## src/rtl/seg_display_capture.sv

```systemverilog
`default_nettype none
// ============================================================================
//  Module      : seg_display_capture
//  Description : Monitors a multiplexed active-low 4-digit seven-segment bus,
//                decodes each settled digit back to BCD and publishes
//                complete 16-bit frames with per-digit decimal points.
//  Revision    : 1.0 - initial release
// ============================================================================
module seg_display_capture #(
    parameter int SETTLE      = 4,
    parameter int SYNC_STAGES = 2
) (
    input  logic        clk,
    input  logic        rst,
    input  logic [3:0]  seg_an,
    input  logic [7:0]  seg_cat,
    output logic [15:0] bcd,
    output logic [3:0]  dp,
    output logic        frame_valid,
    output logic [3:0]  digit_mask,
    output logic        err
);

    typedef enum logic [1:0] {
        ST_IDLE    = 2'd0,
        ST_SETTLE  = 2'd1,
        ST_CAPTURE = 2'd2,
        ST_HOLD    = 2'd3
    } state_t;

    // Threshold widened to 9 bits so the compare against count+1 never overflows
    localparam logic [8:0] SETTLE_W = 9'(SETTLE);
    // With a threshold of one the first sample already qualifies
    localparam state_t     FIRST_ST = (SETTLE <= 1) ? ST_CAPTURE : ST_SETTLE;

    logic [11:0] sync_q [SYNC_STAGES];
    logic [11:0] sample;
    logic [3:0]  samp_an;

    state_t      state, state_d;
    logic [11:0] lat;
    logic [7:0]  cnt;
    logic [15:0] stage_bcd;
    logic [3:0]  stage_dp;

    logic        an_idle, an_single, an_illegal;
    logic [1:0]  lat_idx;
    logic        dec_ok;
    logic [3:0]  dec_val;
    logic [6:0]  lat_seg;
    logic        lat_load, cnt_inc, do_capture;
    logic        cap_ok;
    logic [3:0]  mask_d;

    assign sample  = sync_q[SYNC_STAGES-1];
    assign samp_an = sample[11:8];
    assign lat_seg = ~lat[6:0];

    // Input synchronizer chain; resets to the idle (all ones) bus level
    always_ff @(posedge clk) begin
        if (rst) begin
            for (int i = 0; i < SYNC_STAGES; i++) sync_q[i] <= '1;
        end else begin
            sync_q[0] <= {seg_an, seg_cat};
            for (int i = 1; i < SYNC_STAGES; i++) sync_q[i] <= sync_q[i-1];
        end
    end

    // Classify the synchronized anode field
    always_comb begin
        an_idle   = (samp_an == 4'hF);
        an_single = 1'b0;
        case (samp_an)
            4'hE, 4'hD, 4'hB, 4'h7: an_single = 1'b1;
            default:                an_single = 1'b0;
        endcase
        an_illegal = !an_idle && !an_single;
    end

    // Digit index of the latched anode (latched value is always a legal single)
    always_comb begin
        lat_idx = 2'd0;
        case (lat[11:8])
            4'hE:    lat_idx = 2'd0;
            4'hD:    lat_idx = 2'd1;
            4'hB:    lat_idx = 2'd2;
            4'h7:    lat_idx = 2'd3;
            default: lat_idx = 2'd0;
        endcase
    end

    // Segment pattern back to BCD; dash maps to 4'hF
    always_comb begin
        dec_ok  = 1'b1;
        dec_val = 4'h0;
        case (lat_seg)
            7'h3F:   dec_val = 4'h0;
            7'h06:   dec_val = 4'h1;
            7'h5B:   dec_val = 4'h2;
            7'h4F:   dec_val = 4'h3;
            7'h66:   dec_val = 4'h4;
            7'h6D:   dec_val = 4'h5;
            7'h7D:   dec_val = 4'h6;
            7'h27:   dec_val = 4'h7;
            7'h7F:   dec_val = 4'h8;
            7'h67:   dec_val = 4'h9;
            7'h40:   dec_val = 4'hF;
            default: dec_ok  = 1'b0;
        endcase
    end

    // Next-state logic: settle qualification, one-shot capture, hold until change
    always_comb begin
        state_d    = state;
        lat_load   = 1'b0;
        cnt_inc    = 1'b0;
        do_capture = 1'b0;
        case (state)
            ST_IDLE: begin
                if (an_single) begin
                    lat_load = 1'b1;
                    state_d  = FIRST_ST;
                end
            end
            ST_SETTLE: begin
                if (sample == lat) begin
                    cnt_inc = 1'b1;
                    if (({1'b0, cnt} + 9'd1) >= SETTLE_W) state_d = ST_CAPTURE;
                end else if (an_single) begin
                    lat_load = 1'b1;
                    state_d  = FIRST_ST;
                end else begin
                    state_d = ST_IDLE;
                end
            end
            ST_CAPTURE: begin
                do_capture = 1'b1;
                state_d    = ST_HOLD;
            end
            ST_HOLD: begin
                if (sample != lat) begin
                    if (an_single) begin
                        lat_load = 1'b1;
                        state_d  = FIRST_ST;
                    end else begin
                        state_d = ST_IDLE;
                    end
                end
            end
            default: state_d = ST_IDLE;
        endcase
    end

    // Mask clears on frame completion; a capture in the same cycle survives
    always_comb begin
        cap_ok = do_capture && dec_ok;
        mask_d = (digit_mask == 4'hF) ? 4'h0 : digit_mask;
        if (cap_ok) mask_d[lat_idx] = 1'b1;
    end

    // FSM state, latch and saturating settle counter
    always_ff @(posedge clk) begin
        if (rst) begin
            state <= ST_IDLE;
            lat   <= '1;
            cnt   <= 8'd0;
        end else begin
            state <= state_d;
            if (lat_load) begin
                lat <= sample;
                cnt <= 8'd1;
            end else if (cnt_inc && (cnt != 8'hFF)) begin
                cnt <= cnt + 8'd1;
            end
        end
    end

    // Staging, frame publication and sticky error
    always_ff @(posedge clk) begin
        if (rst) begin
            stage_bcd   <= 16'h0000;
            stage_dp    <= 4'h0;
            digit_mask  <= 4'h0;
            bcd         <= 16'h0000;
            dp          <= 4'h0;
            frame_valid <= 1'b0;
            err         <= 1'b0;
        end else begin
            frame_valid <= 1'b0;
            digit_mask  <= mask_d;
            if (cap_ok) begin
                stage_bcd[{lat_idx, 2'b00} +: 4] <= dec_val;
                stage_dp[lat_idx]                <= ~lat[7];
            end
            if (digit_mask == 4'hF) begin
                bcd         <= stage_bcd;
                dp          <= stage_dp;
                frame_valid <= 1'b1;
            end
            if (an_illegal || (do_capture && !dec_ok)) err <= 1'b1;
        end
    end

endmodule
`default_nettype wire

```

## config.mk

```make
export PLATFORM = ihp-sg13g2
export DESIGN_NAME = seg_display_capture
export DESIGN_NICKNAME = d
export VERILOG_FILES = /design/src/rtl/seg_display_capture.sv
export SDC_FILE = /design/constraint.sdc
export NUM_CORES = 1
export LEC_CHECK = 0
export ABC_CLOCK_PERIOD_IN_PS = 1500
export BUFFER_PORTS_ARGS = -buffer_cell sg13g2_buf_2
export CORE_UTILIZATION = 53
export DETAILED_ROUTE_END_ITERATION = 16
export PLACE_DENSITY = 0.86
export SETUP_SLACK_MARGIN = 0.2
export SKIP_CTS_REPAIR_TIMING = 1
export SLEW_MARGIN = 20
export SYNTH_ARGS = -nofsm -noshare
export SYNTH_HDL_FRONTEND = slang
export SYNTH_SLANG_ARGS = --single-unit
```

## constraint.sdc

```tcl
create_clock -name clk -period 1.5 [get_ports clk]
set_clock_uncertainty 0.1 [all_clocks]
set_input_delay 0.3 -clock clk [delete_from_list [all_inputs] [get_ports clk]]
set_output_delay 0.3 -clock clk [all_outputs]
set_load 0.02 [all_outputs]
```

==> Word-level counts from Yosys, hierarchy flattened <==
Memory sizes are Yosys's and may differ from the RTL's.
Index checks and enable logic that the tools add are counted.
{ "op_classes": {"add_sub_neg": 3, "order_cmp": 3, "n_eq_ne": 29, "n_shift": 2, "n_mux": 31, "bitwise": 5, "reduce_logical": 15} }
{ "ops": {"columns": ["cell", "n"], "rows": [
  ["$eq 7x7->1 const B", 8],
  ["$pmux 4 s10", 1],
  ["$eq 4x4->1 const B", 7],
  ["$mux 12", 2],
  ["$bwmux 16", 1],
  ["$mux 1", 16],
  ["$shift 4x6->16 const A", 1],
  ["$shiftx 4x6->16", 1],
  ["$eq 7x6->1 const B", 2],
  ["$eq 12x12->1", 1],
  ["$ne 12x12->1", 1],
  ["$reduce_or 11->1", 1],
  ["$add 8x1->9 const B", 1],
  ["$ge 9x3->1 const B", 1],
  ["$add 8x1->8 const B", 1],
  ["$eq 4x3->1 const B", 2],
  ["$mux 2", 4],
  ["$mux 4", 2],
  ["$ne 8x8->1 const B", 1],
  ["$pmux 2 s4", 1],
  ["$eq 7x3->1 const B", 1],
  ["$not 7->7", 1],
  ["$neg 4->6", 1],
  ["$pmux 2 s3", 1],
  ["other kinds (20)", 29]
]} }
{ "word_totals": {"ff_bits": 68, "ramBits": 24, "elab_cells": 100, "n_memories": 1} }
{ "mem_list": {"columns": ["memory", "words", "word_bits", "rd", "rd_clocked_by_memory_dff", "write_ports", "line", "source"], "rows": [
  ["sync_q", 2, 12, 2, 0, 2, "36", "logic [11:0] sync_q [SYNC_STAGES];"]
]} }

==> Longest topological paths before layout <==
Gate-level depths: netlist of run 1.
{ "depth": {"depth_word": 8, "mapped_depth": 8} }

==> Worst setup path before layout of run 1 <==
No wires, ideal clock.
{ "synth_timing": {"path_type": "flip-flop to flip-flop", "startpoint": "register lat[5]", "endpoint": "register stage_bcd[1]", "setup_time_ns": 0.122, "t_arrival_ns": 1.270, "path_slack_ns": 0.008, "stages_incl_launch_ff": 8, "path_buffers": 1, "period_less_slack_ns": 1.492, "path_cell_list": "dfrbpq_1 buf_8 nor2b_2 a221oi_1 nor3_1 nor4_2 nand2b_2 mux2_1"} }
{ "synth_between": {"elab_chain_cells": 5} }
{ "synth_rtl": {"columns": ["element", "line", "source"], "rows": [
  ["from (decl)", "41", "logic [11:0] lat;"],
  ["from (signal assigned)", "170", "lat <= sample;"],
  ["$not 7->7 *", "57", "assign lat_seg = ~lat[6:0];"],
  ["$eq 7x7->1, or another cell as far along", "96", "case (lat_seg)"],
  ["$pmux 4 s10 or $reduce_or 11->1 (tied branches)", null, null],
  ["$shiftx 4x6->16 or $mux 1 (tied branches)", "192, 96", null],
  ["$bwmux 16 or $logic_and 1x1->1 (tied branches)", "192, 156", null],
  ["to (signal, indexed assignment)", "192", "stage_bcd[{lat_idx, 2'b00} +: 4] <= dec_val;"],
  ["to (decl)", "43", "logic [15:0] stage_bcd;"]
]} }
Every way passes the cells marked *; elsewhere a longest branch is shown, timed or not.
A chain may end at the register's enable or synchronous reset.

==> Worst setup path in the final report of run 1 <==
{ "layout_timing": {"startpoint": "register lat[1]", "endpoint": "register stage_bcd[1]"} }
Same word-level chain as after synthesis.

==> qor.txt, run 1 <==
status -> finished, violations left
failing checks -> fanout limit
Die ar. -> 24800 µm²
largest family of logic cells by synthesized area -> simple AND/OR/NAND/NOR gates
Power Total -> 0.00531 W
Worst Hold End -> sync_q[0][3]
Metal2 wire length -> 7620 µm
Max Cap Viol -> 0
top-count cell post-synth -> dfrbpq_1
Worst-Skew Late Latency -> 330 ps
via count -> 3444
Metal3 wire len -> 4840 µm
CTS root buffer -> buf_4
ant diodes -> 0
die height -> 158 µm
RePlAce Congestion -> 0.478
hold_ws -> 29.1 ps
share of layout cells above drive strength 1 -> 0.185
layout overhead on the synthesized area -> 26.4%
complex-gate fraction of the synthesized area -> 0.0553
die extent in x -> 158 µm
Tightest Pin Transition -> 389 ps
Hold Vio Cnt, Final -> 0
fin crit share -> 0.987
Worst Setup Start Kind -> register
Area contributors post-synth -> dfrbpq_1, nand2_1, mux2_1
Num Clock Sinks -> 92
post-detail-place hpwl -> 9540 µm
VDD IR max -> 0.0101 V
DR pass1 iterations -> 4
Main synth FF type -> dfrbpq_1
clk buf depth -> 2
DRC viols -> 0
Seq cells post-synth -> 92
setup violators final -> 0
max-fanout violation count -> 1
H-tree lvl count -> 4
Synth cell types -> 31
syn avg cell area -> 18.1 µm²
Initial Util -> 0.540
Total GRT Usage -> 0.0714
top post-synthesis cells by count -> dfrbpq_1, nand2_1, nor2b_1, a21oi_1, or2_1
min Tclk post-route -> 1480 ps
hold depth -> 2
initial antenna violation count -> 0
Hold Crit Start -> seg_cat[3]
Rows -> 32
# fillers -> 675
static leakage -> 359 nW
I/O Buffers -> 39
r2r setup slk -> 20 ps
Worst EP arrival -> 1600 ps
Num CTS Buffers -> 17
worst setup path category -> register to register
wire length per cell -> 20.5 µm
min-delay worst type -> primary input to register
CP max FO -> 7
final worst slack -> 18.9 ps
Detail Route Antenna Nets -> 0
core region area -> 14700 µm²
Via density -> 5.36
Reg clk slew, reported paths -> 40 ps
Rel. slew slack -> 0.845
iteration-0 DRC count of the detailed router -> 221
RSZ-0062 raised after global routing -> true
register area -> 4520 µm²
Seq/Total Area, Yosys -> 0.566
power per cell area -> 528 nW/µm²
yosys warns -> 1
mux contribution to synthesized area -> 0.0546
Reg2Reg Depth -> 8
beginning of the worst register-to-register path -> lat[1]
fin nets -> 644
largest net degree at the start of global routing -> 17
Max Transition Viols Final -> 0
DP Worst Slack -> 9.80 ps
CP Capture Type -> register
CP required -> 1610 ps
multi-input logic area -> 3290 µm²
cell count after synthesis -> 441
area share of the largest cell type after synthesis -> 0.566
Reg-to-Reg End -> stage_bcd[1]
global route overflow -> 0
Simple-Gate Fraction of Synth Area -> 0.247
I/O pins -> 40
Mapped Area -> 7970 µm²
post-synthesis xor/xnor area fraction -> 0.0383
FMAX -> 0.675 GHz
drt total wl -> 13200 µm
vias in the first global route -> 3435
cell taking the most area after synthesis -> dfrbpq_1
global-route wire length before repair -> 20400 µm
Setup TNS -> 0 ps
TritonCTS clock tree -> built
Metal4 WL -> 746 µm
n_taps -> 0
sequential cells by signal, summed over array words and instances, names as in the netlist, 2 cells and up:
register and count:
digit_mask 4, dp 4, bcd 16, stage_dp 4, stage_bcd 16, state 2
cnt 8, sync_q 24, lat 12
area by class of cell:
cell class / instances / area share
clock buffers: 28 / 0.0468
multi-input cells: 313 / 0.326
flip-flops and latches: 92 / 0.449
clock inverters: 4 / 0.00216
tie cells: 92 / 0.0663
inverters: 10 / 0.00667
repair buffers: 104 / 0.103
cell families (layout without fill, tap and decap cells):
logic type | count (synthesis) | after routing
AO/OA/AOI/OAI | 45 | 45
XOR/XNOR | 21 | 21
buffers and inverters | 35 | 146
flip-flops | 92 | 92
multiplexers | 24 | 24
other | 1 | 92
AND/OR/NAND/NOR | 223 | 223
worst max-delay path, cell delays in order (launching register included):
cell	delay, ps
dfrbpq_2	240
buf_1	100
and2_1	100
a22oi_1	150
nor2_2	70
nor4_2	140
buf_4	150
nand2b_2	140
mux2_1	190
where the power goes:
part / switching, W / internal (W)
logic: 0.000233 / 0.000214
clock network: 0.000612 / 0.000894
registers: 0.0000481 / 0.00331
layer usage:
layer	share of wire	global-route usage
Metal3	0.37	0.0955
Metal4	0.056	0.00717
Metal2	0.58	0.195
Metal5	0	0
placed cells by master (no fill, tap or decap):
cell and count:
and2_1 8, nor3_2 7, o21ai_1 7, or2_1 26, dfrbpq_1 83, and4_2 1
nor2_2 9, nor4_2 5, or2_2 1, a21oi_1 25, tiehi 92, inv_1 13
mux2_1 24, nor2b_1 26, xnor2_1 9, dlygate4sd3_1 4, nand2_2 3, nor2b_2 4
nor4_1 2, nor3_1 3, buf_4 2, buf_1 53, nor2_1 18, nand2_1 62
nand2b_2 1, inv_8 1, nand2b_1 17, xor2_1 12, a21oi_2 3, buf_8 25
and4_1 6, a22oi_1 6, a221oi_1 4, nand3_1 19, nand4_1 5, buf_2 48
dfrbpq_2 9
per-stage QoR:
stage	std cells	cell area, µm²	util
6_report	643	10100	0.683
5_1_grt	643	10100	0.683
4_1_cts	620	9590	0.651
3_5_place_dp	588	9100	0.617
3_3_place_gp	588	9100	0.617
2_1_floorplan	532	8670	-
how the worst max path moves through the flow:
stage | startpoint | endpoint | slack, ps | cells past startpoint
after floorplan | lat[3] | stage_bcd[1] | 60 | 7
after global placement | lat[0] | stage_bcd[14] | 40 | 8
after detailed placement | lat[1] | stage_bcd[14] | 10 | 8
after CTS | lat[0] | stage_bcd[14] | -10 | 8
after global routing | lat[1] | stage_dp[0] | -40 | 8
final | lat[1] | stage_bcd[1] | 20 | 8
Power figures use the tool's default switching activity.
==> run 2, diff against run 1 <==
--- a/config.mk
+++ b/config.mk
@@ -5,9 +5,10 @@
 export SDC_FILE = /design/constraint.sdc
 export NUM_CORES = 1
 export LEC_CHECK = 0
+export ABC_AREA = 1
 export ABC_CLOCK_PERIOD_IN_PS = 1500
 export BUFFER_PORTS_ARGS = -buffer_cell sg13g2_buf_2
-export CORE_UTILIZATION = 53
+export CORE_UTILIZATION = 54
 export DETAILED_ROUTE_END_ITERATION = 16
 export PLACE_DENSITY = 0.86
 export SETUP_SLACK_MARGIN = 0.2
==> qor.txt, run 2 <==
Die ar. -> 25600 µm²
Main synth FF type -> dfrbpq_1
global-route wire length before repair -> 24200 µm
Total GRT Usage -> 0.0800
Num Clock Sinks -> 92
vias in the first global route -> 3961
Seq cells post-synth -> 92
Rel. slew slack -> 0.893
Via density -> 5.73
Power Total -> 0.00533 W
DP Worst Slack -> -37.2 ps
worst path cell trace -> inv_2 > nor2_2 > nand2_1 > nor2_1 > nor2_2 > nand2_2 > nor2_2 > nand2_2 > nand2_2 > nor2_2 > buf_2 > nor2_2 > nor2_1
Finished Core Util -> 0.726
Worst Hold End -> sync_q[0][1]
Reg2Reg Depth -> 13
static leakage -> 335 nW
max-fanout violation count -> 1
min-delay worst type -> primary input to register
Largest Register -> sync_q
switching share of power -> 0.185
hold_ws -> 21.2 ps
VDD IR max -> 0.0105 V
CP max FO -> 7
status -> finished, violations left
CP Capture Type -> register
beginning of the worst register-to-register path -> lat[3]
RePlAce Congestion -> 0.485
DR pass1 iterations -> 5
Seq/Total Area, Yosys -> 0.535
fin crit share -> 0.998
sequential share of power -> 0.633
Max Cap Viol -> 0
Initial Util -> 0.561
CTS root buffer -> buf_4
Hold Crit Start -> seg_cat[1]
Power Internal -> 0.00435 W
Tightest Pin Transition -> 269 ps
Detail Route Antenna Nets -> 0
Worst EP arrival -> 1610 ps
core region area -> 15000 µm²
Hold Vio Cnt, Final -> 0
Reg clk slew, reported paths -> 40 ps
design area -> 10900 µm²
drt total wl -> 17100 µm
top flop regs -> sync_q x24, bcd x16, stage_bcd x16
failing checks -> fanout limit
I/O Buffers -> 39
final worst slack -> 3.31 ps
Mapped Area -> 8430 µm²
post-detail-place hpwl -> 11400 µm
die height -> 160 µm
wire length per cell -> 22.0 µm
power per cell area -> 489 nW/µm²
DP Area -> 9550 µm²
cell taking the most area after synthesis -> dfrbpq_1
via count -> 4467
slowest cell on the critical path -> dfrbpq_2
H-tree lvl count -> 4
Logic pwr share -> 0.102
CP max stage delay -> 210 ps
top post-synthesis cells by count -> dfrbpq_1, nand2_1, nor2_1, inv_1, a21oi_1
Max Transition Viols Final -> 0
Synth cell types -> 25
global route overflow -> 0
NetSw -> 0.000985 W
yosys warns -> 1
share of layout cells above drive strength 1 -> 0.272
clk buf depth -> 2
CP required -> 1610 ps
min Tclk post-route -> 1500 ps
layout overhead on the synthesized area -> 29.4%
worst setup path category -> register to register
n_taps -> 0
most frequent cells in the layout -> tiehi, dfrbpq_1, nand2_1, buf_1, inv_1
Area contributors post-synth -> dfrbpq_1, nand2_1, nor2_1
r2r setup slk -> 3 ps
Worst Setup Start Kind -> register
I/O pins -> 40
hold depth -> 2
Worst-Skew Late Latency -> 330 ps
initial antenna violation count -> 0
TritonCTS clock tree -> built
Largest register FFs -> 24
syn avg cell area -> 14.9 µm²
cell count after synthesis -> 567
DRC viols -> 0
Clk pwr share -> 0.265
FMAX -> 0.668 GHz
most common cell after layout, fill and taps aside -> tiehi
Reg-to-Reg End -> stage_bcd[3]
die extent in x -> 160 µm
ant diodes -> 0
cell mode on critical path -> nor2_2
fin nets -> 792
iteration-0 DRC count of the detailed router -> 430
Rows -> 32
Num CTS Buffers -> 17
largest net degree at the start of global routing -> 17
area share of the largest cell type after synthesis -> 0.535
setup violators final -> 0
RSZ-0062 raised after global routing -> true
==> run 2: per-layer routing <==
metal   track usage  routed length (µm)
Metal5            0                  13
Metal4      0.00601                1690
Metal3        0.107                6160
Metal2        0.221                9270
==> run 2: power groups by stage <==
stage	clock network [W]	registers, W	logic, W
after floorplan	0	0.00336	0.000313
after global placement	0	0.00338	0.000375
after detailed placement	0	0.00339	0.000391
after CTS	0.00145	0.00336	0.000393
after global routing	0.00154	0.00338	0.000590
final	0.00141	0.00338	0.000542
==> run 2: cell type report <==
class | count | area, µm²
fillers | 646 | 4130
clock buffers | 17 | 392
tie cells | 92 | 668
inverters | 61 | 357
repair buffers | 127 | 1200
flip-flops and latches | 92 | 4540
multi-input cells | 387 | 3730
clock inverters | 4 | 21.8
==> run 2: cell families (layout without fill, tap and decap cells) <==
logic type,after synthesis,after routing,synth area share
compound gates,89,89,0.0958
xor+xnor,9,9,0.0155
buf+inv,87,209,0.0667
flops,92,92,0.535
other cells,1,92,0.000861
simple gates,289,289,0.286
==> run 2: worst max-delay path by stage <==
stage           start  slack (ps)  depth (start not counted)      endpoint
5_1_grt        lat[1]         -90                         13  stage_bcd[3]
3_5_place_dp   lat[2]         -40                         11  stage_bcd[7]
6_report       lat[3]           3                         13  stage_bcd[3]
3_3_place_gp   lat[6]          90                         12  stage_bcd[1]
4_1_cts        lat[2]         -50                         11  stage_bcd[7]
2_1_floorplan  cnt[0]         300                          6        cnt[2]
==> run 2: stage by stage <==
stage | cells | TNS (ps)
2_1_floorplan | 658 | 0
6_report | 780 | 0
4_1_cts | 732 | -208
5_1_grt | 780 | -983
3_5_place_dp | 711 | -71.5
3_3_place_gp | 711 | 0
==> run 2: worst max-delay path, delay by kind of cell (launching register included) <==
kind	cells	cell delay, ps
AND/OR/NAND/NOR	11	870
flip-flops	1	210
buffers and inverters	2	190
==> run 3, diff against run 2 <==
--- a/config.mk
+++ b/config.mk
@@ -5,12 +5,12 @@
 export SDC_FILE = /design/constraint.sdc
 export NUM_CORES = 1
 export LEC_CHECK = 0
-export ABC_AREA = 1
 export ABC_CLOCK_PERIOD_IN_PS = 1500
 export BUFFER_PORTS_ARGS = -buffer_cell sg13g2_buf_2
 export CORE_UTILIZATION = 54
+export CTS_BUF_LIST = sg13g2_buf_4 sg13g2_buf_8
 export DETAILED_ROUTE_END_ITERATION = 16
-export PLACE_DENSITY = 0.86
+export PLACE_DENSITY = 0.87
 export SETUP_SLACK_MARGIN = 0.2
 export SKIP_CTS_REPAIR_TIMING = 1
 export SLEW_MARGIN = 20
==> qor.txt, run 3 (synthesis results as in run 1) <==
die height -> 156 µm
die extent in x -> 156 µm
Rel. slew slack -> 0.858
layout overhead on the synthesized area -> 24.9%
Via density -> 5.37
global route overflow -> 0
setup violators final -> 0
status -> finished, violations left
largest net degree at the start of global routing -> 17
n_taps -> 0
# fillers -> 619
wire length per cell -> 20.8 µm
DRC viols -> 0
Worst Setup Start Kind -> register
initial antenna violation count -> 0
Worst-Skew Late Latency -> 340 ps
hold_ws -> 23.1 ps
slowest cell on the critical path -> dfrbpq_2
CP max stage delay -> 240 ps
final worst slack -> 6.21 ps
DP Worst Slack -> 42.6 ps
most frequent cells in the layout -> tiehi, dfrbpq_1, nand2_1
worst path cell trace -> buf_8 > xnor2_1 > a22oi_1 > nor2_1 > nor4_2 > buf_8 > nand2b_2 > mux2_1
min-delay worst type -> primary input to register
vias in the first global route -> 3464
power per cell area -> 527 nW/µm²
clk buf depth -> 2
min Tclk post-route -> 1490 ps
Max Transition Viols Final -> 0
Largest Register -> sync_q
FMAX -> 0.669 GHz
H-tree lvl count -> 4
Initial Util -> 0.562
Die ar. -> 24500 µm²
CP Capture Type -> register
CP max FO -> 8
max-fanout violation count -> 1
cell mode on critical path -> buf_8
CP top delay family -> simple AND/OR/NAND/NOR gates
most common cell after layout, fill and taps aside -> tiehi
Detail Route Antenna Nets -> 0
top flop regs -> sync_q x24, bcd x16, stage_bcd x16
Largest register FFs -> 24
worst setup path category -> register to register
share of layout cells above drive strength 1 -> 0.198
ant diodes -> 0
Num Clock Sinks -> 92
CTS root buffer -> buf_4
Power Total -> 0.00525 W
Finished Core Util -> 0.702
fin nets -> 643
DR pass1 iterations -> 4
I/O pins -> 40
drt total wl -> 13400 µm
Rows -> 31
Max Cap Viol -> 0
Total GRT Usage -> 0.0760
TritonCTS clock tree -> built
failing checks -> fanout limit
post-detail-place hpwl -> 9570 µm
CP bufs+invs -> 2
iteration-0 DRC count of the detailed router -> 257
Tightest Pin Transition -> 357 ps
r2r setup slk -> 6 ps
RePlAce Congestion -> 0.474
Hold Vio Cnt, Final -> 0
I/O Buffers -> 39
global-route wire length before repair -> 21200 µm
Worst EP arrival -> 1610 ps
Setup TNS -> 0 ps
RSZ-0062 raised after global routing -> true
Reg clk slew, reported paths -> 40 ps
VDD IR max -> 0.0109 V
via count -> 3447
static leakage -> 328 nW
CP required -> 1620 ps
fin crit share -> 0.996
Num CTS Buffers -> 17
core region area -> 14200 µm²
run 3: cell count changes in the layout (fill, tap and decap cells not counted), sizes merged, moves of 24 or more:
cell,before,now
nor2,96,27
o21ai,38,7
mux2,0,24
nand2,95,65
or2,0,27
inv,65,25
buf,144,117
run 3: path summary, 6_finish.rpt:
kind,to,depth (start not counted),startpoint
max,stage_bcd[2],8,lat[3]
min,sync_q[0][3],2,seg_cat[3]
max reg2reg,stage_bcd[2],8,lat[3]
min reg2reg,sync_q[0][18],1,sync_q[0][6]
run 3: final cells by class:
| cell class | count | area (µm²) | area share |
|---|---|---|---|
| Clock buffer | 17 | 392 | 0.0394 |
| Clock inverter | 15 | 81.6 | 0.00820 |
| Inverter | 10 | 67.1 | 0.00674 |
| Multi-Input combinational cell | 313 | 3270 | 0.328 |
| Sequential cell | 92 | 4530 | 0.455 |
| Tie cell | 92 | 668 | 0.0671 |
| Timing Repair Buffer | 103 | 945 | 0.0950 |
run 3: routing by layer:
layer / GRT usage / vias up / wire (µm)
Metal5: 0 / - / 0
Metal4: 0 / 0 / 395
Metal3: 0.107 / 79 / 5150
Metal2: 0.208 / 1528 / 7830
Metal1: - / 1840 / -
run 3: per-stage QoR:
stage,std cells,area [µm²]
finish,642,9950
global route,642,9950
CTS,624,9640
detailed placement,592,9170
global placement,592,9170
floorplan,532,8670
run 3: where the power goes:
group / internal (W) / switching, W
Clock: 0.000835 / 0.000628
Sequential: 0.00332 / 0.0000486
Combinational: 0.000195 / 0.000226
